## src/rtl/vp_pkg.sv

```systemverilog
// Shared vector-processor definitions used by fetch, decode and later stages.
package vp_pkg;

   localparam int INSTR_W = 20;
   localparam int PC_W    = 8;

   localparam logic [INSTR_W-1:0] NOP_INSTR = 20'h0;

   typedef enum logic [1:0] {
      FETCH,
      HOLD,
      DRAIN,
      DONE
   } fetch_state_t;

endpackage

```

## src/rtl/vp_fetch_skid.sv

```systemverilog
// One-entry skid buffer that parks a returned instruction word and its PC while decode stalls.
module vp_fetch_skid #(
   parameter int INSTR_W = vp_pkg::INSTR_W,
   parameter int PC_W    = vp_pkg::PC_W
) (
   input  logic               clk,
   input  logic               rst,
   input  logic               wr,
   input  logic               rd,
   input  logic               clr,
   input  logic [INSTR_W-1:0] wr_word,
   input  logic [PC_W-1:0]    wr_pc,
   output logic [INSTR_W-1:0] word,
   output logic [PC_W-1:0]    pc,
   output logic               full
);
   import vp_pkg::*;

   logic [INSTR_W-1:0] word_reg;
   logic [PC_W-1:0]    pc_reg;
   logic               full_reg;

   always_ff @(posedge clk) begin
      if (rst || clr) begin
         word_reg <= INSTR_W'(NOP_INSTR);
         pc_reg   <= '0;
         full_reg <= 1'b0;
      end else if (wr) begin
         word_reg <= wr_word;
         pc_reg   <= wr_pc;
         full_reg <= 1'b1;
      end else if (rd) begin
         full_reg <= 1'b0;
      end
   end

   assign word = word_reg;
   assign pc   = pc_reg;
   assign full = full_reg;

endmodule

```

## src/rtl/vp_fetch_stage.sv

```systemverilog
// Instruction fetch stage: PC, req/ack imem interface, IF/ID register with stall, flush and skid.
// Optional VP_FETCH_PERF_EN adds saturating perf_fetched / perf_stall counters.
module vp_fetch_stage #(
   parameter int              PC_W     = vp_pkg::PC_W,
   parameter int              INSTR_W  = vp_pkg::INSTR_W,
   parameter logic [PC_W-1:0] RESET_PC = '0,
   parameter int              PROG_LEN = 256
) (
   input  logic               clk,
   input  logic               rst,
   output logic               imem_req,
   output logic [PC_W-1:0]    imem_addr,
   input  logic [INSTR_W-1:0] imem_rdata,
   input  logic               imem_ack,
   input  logic               stall,
   input  logic               flush,
   input  logic [PC_W-1:0]    redirect_pc,
   output logic [INSTR_W-1:0] instr_out,
   output logic [PC_W-1:0]    pc_out,
   output logic               instr_valid,
   output logic               done
`ifdef VP_FETCH_PERF_EN
   ,
   output logic [31:0]        perf_fetched,
   output logic [31:0]        perf_stall
`endif
);
   import vp_pkg::*;

   localparam logic [PC_W-1:0] LAST_PC = PC_W'(PROG_LEN - 1);

   fetch_state_t       state_reg;
   logic [PC_W-1:0]    pc_reg;
   logic [PC_W-1:0]    drain_addr_reg;
   logic [INSTR_W-1:0] instr_out_reg;
   logic [PC_W-1:0]    pc_out_reg;
   logic               instr_valid_reg;

   logic               ld;
   logic               fetch_hit;
   logic               skid_wr;
   logic               skid_rd;
   logic               skid_full;
   logic [INSTR_W-1:0] skid_word;
   logic [PC_W-1:0]    skid_pc;

   assign imem_req  = !rst && ((state_reg == FETCH) || (state_reg == DRAIN));
   assign imem_addr = rst ? RESET_PC : ((state_reg == DRAIN) ? drain_addr_reg : pc_reg);

   assign ld        = !stall || !instr_valid_reg;
   assign fetch_hit = (state_reg == FETCH) && imem_ack && !flush;
   assign skid_wr   = fetch_hit && !ld;
   assign skid_rd   = (state_reg == HOLD) && skid_full && ld && !flush;

   vp_fetch_skid #(
      .INSTR_W (INSTR_W),
      .PC_W    (PC_W)
   ) u_skid (
      .clk     (clk),
      .rst     (rst),
      .wr      (skid_wr),
      .rd      (skid_rd),
      .clr     (flush),
      .wr_word (imem_rdata),
      .wr_pc   (pc_reg),
      .word    (skid_word),
      .pc      (skid_pc),
      .full    (skid_full)
   );

   always_ff @(posedge clk) begin
      if (rst) begin
         state_reg       <= FETCH;
         pc_reg          <= RESET_PC;
         drain_addr_reg  <= RESET_PC;
         instr_out_reg   <= INSTR_W'(NOP_INSTR);
         pc_out_reg      <= '0;
         instr_valid_reg <= 1'b0;
      end else if (flush) begin
         // An un-acked request cannot be withdrawn; DRAIN swallows its data.
         instr_valid_reg <= 1'b0;
         pc_reg          <= redirect_pc;
         drain_addr_reg  <= imem_addr;
         state_reg       <= (imem_req && !imem_ack) ? DRAIN : FETCH;
      end else begin
         case (state_reg)
            FETCH: begin
               if (imem_ack) begin
                  pc_reg <= pc_reg + 1'b1;
                  if (ld) begin
                     instr_out_reg   <= imem_rdata;
                     pc_out_reg      <= pc_reg;
                     instr_valid_reg <= 1'b1;
                     state_reg       <= (pc_reg == LAST_PC) ? DONE : FETCH;
                  end else begin
                     state_reg <= HOLD;
                  end
               end else if (ld) begin
                  instr_valid_reg <= 1'b0;
               end
            end
            HOLD: begin
               // The buffered PC tells whether that word was the last one.
               if (skid_rd) begin
                  instr_out_reg   <= skid_word;
                  pc_out_reg      <= skid_pc;
                  instr_valid_reg <= 1'b1;
                  state_reg       <= (skid_pc == LAST_PC) ? DONE : FETCH;
               end
            end
            DRAIN: begin
               if (imem_ack) begin
                  state_reg <= FETCH;
               end
            end
            DONE: begin
               if (ld) begin
                  instr_valid_reg <= 1'b0;
               end
            end
            default: state_reg <= FETCH;
         endcase
      end
   end

   assign instr_out   = instr_out_reg;
   assign pc_out      = pc_out_reg;
   assign instr_valid = instr_valid_reg;
   assign done        = (state_reg == DONE) && !instr_valid_reg;

`ifdef VP_FETCH_PERF_EN
   logic [1:0] perf_inc;
   assign perf_inc = {stall && instr_valid_reg, fetch_hit};

   for (genvar gi = 0; gi < 2; gi++) begin : g_perf
      logic [31:0] cnt_reg;
      always_ff @(posedge clk) begin
         if (rst) begin
            cnt_reg <= '0;
         end else if (perf_inc[gi] && (cnt_reg != '1)) begin
            cnt_reg <= cnt_reg + 32'd1;
         end
      end
   end

   assign perf_fetched = g_perf[0].cnt_reg;
   assign perf_stall   = g_perf[1].cnt_reg;
`endif

endmodule

```

## config.mk

```make
export PLATFORM = ihp-sg13g2
export DESIGN_NAME = vp_fetch_stage
export DESIGN_NICKNAME = d
export VERILOG_FILES = /design/src/rtl/vp_pkg.sv /design/src/rtl/vp_fetch_skid.sv /design/src/rtl/vp_fetch_stage.sv
export SDC_FILE = /design/constraint.sdc
export NUM_CORES = 1
export LEC_CHECK = 0
export BUFFER_PORTS_ARGS = -buffer_cell sg13g2_buf_2
export CORE_MARGIN = 20
export CORE_UTILIZATION = 45
export CTS_CLUSTER_SIZE = 5
export DETAILED_ROUTE_END_ITERATION = 8
export GPL_TIMING_DRIVEN = 0
export MAX_ROUTING_LAYER = Metal4
export PLACE_DENSITY = 0.68
export SLEW_MARGIN = 20
export SYNTH_ARGS = -nofsm -noshare
export SYNTH_HDL_FRONTEND = slang
export SYNTH_SLANG_ARGS = --single-unit
```

## constraint.sdc

```tcl
create_clock -name clk -period 1.4 [get_ports clk]
set_clock_uncertainty 0.15 [all_clocks]
set_input_delay 0.28 -clock clk [delete_from_list [all_inputs] [get_ports clk]]
set_output_delay 0.28 -clock clk [all_outputs]
set_load 0.005 [all_outputs]
```

==> impl_metrics.toml <==
[floorplan]
rows = 32
die_y_um = 167
die_width_um = 167
core_area_sq_um = 15400
ios = 72
nWellTaps = 0
dieArea_sq_um = 28000
start_util_pct = 47.4

[placement]
place_area_sq_um = 8730
globalplace.congestion = 0.620
io_buffers = 71
place_hpwl_mm = 12.0
pre_cts_slack_ps = -633
placed_cells = 606

[cells_and_area]
multi_input_area_sq_um = 3270
fin_nets = 727
area_delta_synth_final_pct = 42.5
fillers = 754
mostFrequentLayoutCell = "buf_2"
area.sequential_sq_um = 3720
diodes = 0
postLayoutCellArea_sq_um = 10400
drive_gt1_share_pct = 26.6
stdcell_count = 696
final_cell_mix = "85 x buf_2, 76 x tiehi, 75 x nand2_1, 75 x dfrbpq_1, 62 x buf_1"
fin_util_pct = 67.6

[outcome]
violations = "max-fanout violations, negative setup slack"
status = "finished, violations left"

[critical_path]
reg2regPathDepth = 16
r2r-end = "instr_valid"
r2r-start = "state_reg[1]"
critPathKind = "flip-flop to flip-flop"
reg2reg_slack_ps = -220
path_max_fanout = 2
crit_required_ps = 1460
worst_ep_arrival_time_ps = 1690
worstSetupStartpointType = "flip-flop"
end_kind = "flip-flop"

[timing]
period_minus_slack_ps = 1620
drv_fanout = 1
setup_tns_ps = -3890
tightest_slew_ps = 279
rsz0062_at_grt = "true"
finalSetupViolations = 50
max_freq_mhz = 616
post-route-period-util_pct = 116
finalWorstSetupSlack_ps = -225
slew_headroom_pct = 88.9
slew_viol_final = 0
hold_violations = 0

[drt]
routedWlPerCell_um = 23.9
wl_mm = 16.6
drtAntennaViolNets = 0
firstDrtPassIters = 4
drc = 0
drtIter0Drc = 182
avgViaCountPerCell = 5.35
vias = 3724

[synthesis]
synthCells = 427
synth-simple-area-share_pct = 25.8
syn_area_per_cell_sq_um = 17.1
synth_comb_area_leader = "simple AND/OR/NAND/NOR gates"
yosysWarnings = 1
synth.area.mux_share_pct = 8.95
syn-cell-area_sq_um = 7300
synth_compound_area_share_pct = 7.63
synth-xor-area-share_pct = 1.79
ys_seq_area_share_pct = 51.0
synth_cell_types = 30
ys_seq_elements = 76

[worst_hold_path]
hold_path.class = "input pin to flip-flop"
min_path_cells = 3
worstHoldStart = "rst"
whs_endpoint = "pc_out[1]"

[clock_tree]
cts_max_path_buffers = 2
cts_inserted_buffers = 17
clk_pin_slew_worst_paths_ps = 40
cts.sinks = 76
htree_levels = 4
cts_root_buf = "buf_4"
cts_tree = "done"
clock_latency_ps = 340

[global_routing]
grt_pass1_vias = 3788
grt_max_degree = 17
antenna_found_initial = 0
overflow = 0
grt_usage_pct = 10.9
grt_pass1_wl_mm = 25.0

[power_and_ir_drop]
p_leak_nw = 384
power.density_nw_per_um2 = 485
vdd_drop_max_uv = 10400

[job]
cap_viol_max_count = 0
per-stage QoR:
stage	power, mW	hold slack (ps)
2_1_floorplan	3.33	127
3_3_place_gp	3.47	136
3_5_place_dp	3.50	138
4_1_cts	5.05	46.6
5_1_grt	5.22	18.4
6_report	5.05	46.5
critical path, stage by stage (launching register included):
cell      delay [ps]
dfrbpq_1         180
buf_2             90
buf_1             70
buf_1             70
buf_1             80
buf_1             70
buf_1             60
buf_1             70
buf_1             60
buf_1             70
buf_1             70
buf_1             80
buf_2             90
nor3_2           110
a21oi_2           50
o21ai_1           90
a21oi_1           50
area by class of cell:
| cell class | instances | area share [%] |
|---|---|---|
| tie | 76 | 5.30 |
| buffer | 26 | 2.62 |
| inverter | 11 | 0.576 |
| sequential | 76 | 35.8 |
| timing repair buffer | 179 | 20.3 |
| multi-input combinational | 307 | 31.4 |
| clock inverter | 4 | 0.209 |
| clock buffer | 17 | 3.77 |
timing repair:
| item | CTS | global route |
|---|---|---|
| setup endpoints to repair | 83 | 57 |
| pin swaps | 5 | 3 |
| endpoints found under the hold margin | 30 | 0 |
| gates resized for setup | 69 | 24 |
| hold buffers | 29 | 0 |
| setup buffers | 22 | 26 |
where the power goes:
part,internal [mW],switching (mW),total (mW)
Sequential,3.03,0.0413,3.08
Combinational,0.281,0.236,0.517
Clock,0.870,0.585,1.46
Total,4.19,0.863,5.05
routing by layer:
metal,share of wire (%),GRT usage (%),wire length [um],vias up
Metal5,0,-,0,-
Metal4,4.6,0.145,769,0
Metal3,40,11.4,6640,109
Metal2,55,20.9,9220,1658
Metal1,-,-,-,1957
worst max-delay path by stage:
| stage | start | end | slack [ps] |
|---|---|---|---|
| 6_report | state_reg[1] | instr_valid | -220 |
| 5_1_grt | state_reg[1] | instr_valid | -290 |
| 4_1_cts | state_reg[0] | imem_addr[4] | -270 |
| 3_5_place_dp | stall | u_skid.word[1] | -630 |
| 3_3_place_gp | stall | instr_out[16] | -320 |
| 2_1_floorplan | stall | instr_out[10] | 50 |
Yosys cell counts:
| library cell | count | share of area, % |
|---|---|---|
| nand2b_2 | 1 | 0.20 |
| nor2_1 | 40 | 4.0 |
| nand2_1 | 75 | 7.5 |
| nor2_2 | 20 | 3.0 |
| xnor2_1 | 7 | 1.4 |
| a21oi_1 | 42 | 5.2 |
| or4_1 | 1 | 0.20 |
| tiehi | 1 | 0.099 |
| and4_1 | 1 | 0.20 |
| nand3_1 | 4 | 0.50 |
| buf_8 | 2 | 0.65 |
| mux2_1 | 36 | 8.9 |
| and3_1 | 4 | 0.70 |
| nand4_1 | 7 | 1.0 |
| o21ai_1 | 7 | 0.87 |
| nand2b_1 | 2 | 0.25 |
| nor4_1 | 1 | 0.15 |
| inv_1 | 11 | 0.82 |
| dfrbpq_1 | 76 | 51 |
| buf_4 | 1 | 0.20 |
| nand3b_1 | 2 | 0.35 |
| a22oi_1 | 8 | 1.2 |
| xor2_1 | 2 | 0.40 |
| nor3_1 | 10 | 1.2 |
| nor4_2 | 1 | 0.30 |
| and2_1 | 14 | 1.7 |
| buf_1 | 20 | 2.0 |
| nor3_2 | 20 | 4.5 |
| a21o_1 | 2 | 0.35 |
| buf_2 | 9 | 1.1 |
kinds of logic (layout without fill, tap and decap cells):
kind of cell	Yosys count	count (layout)
AND/OR/NAND/NOR	203	203
flip-flops	76	76
AO/OA/AOI/OAI	59	59
buffers and inverters	43	237
multiplexers	36	36
XOR/XNOR	9	9
other	1	76
Power figures use the tool's default switching activity.
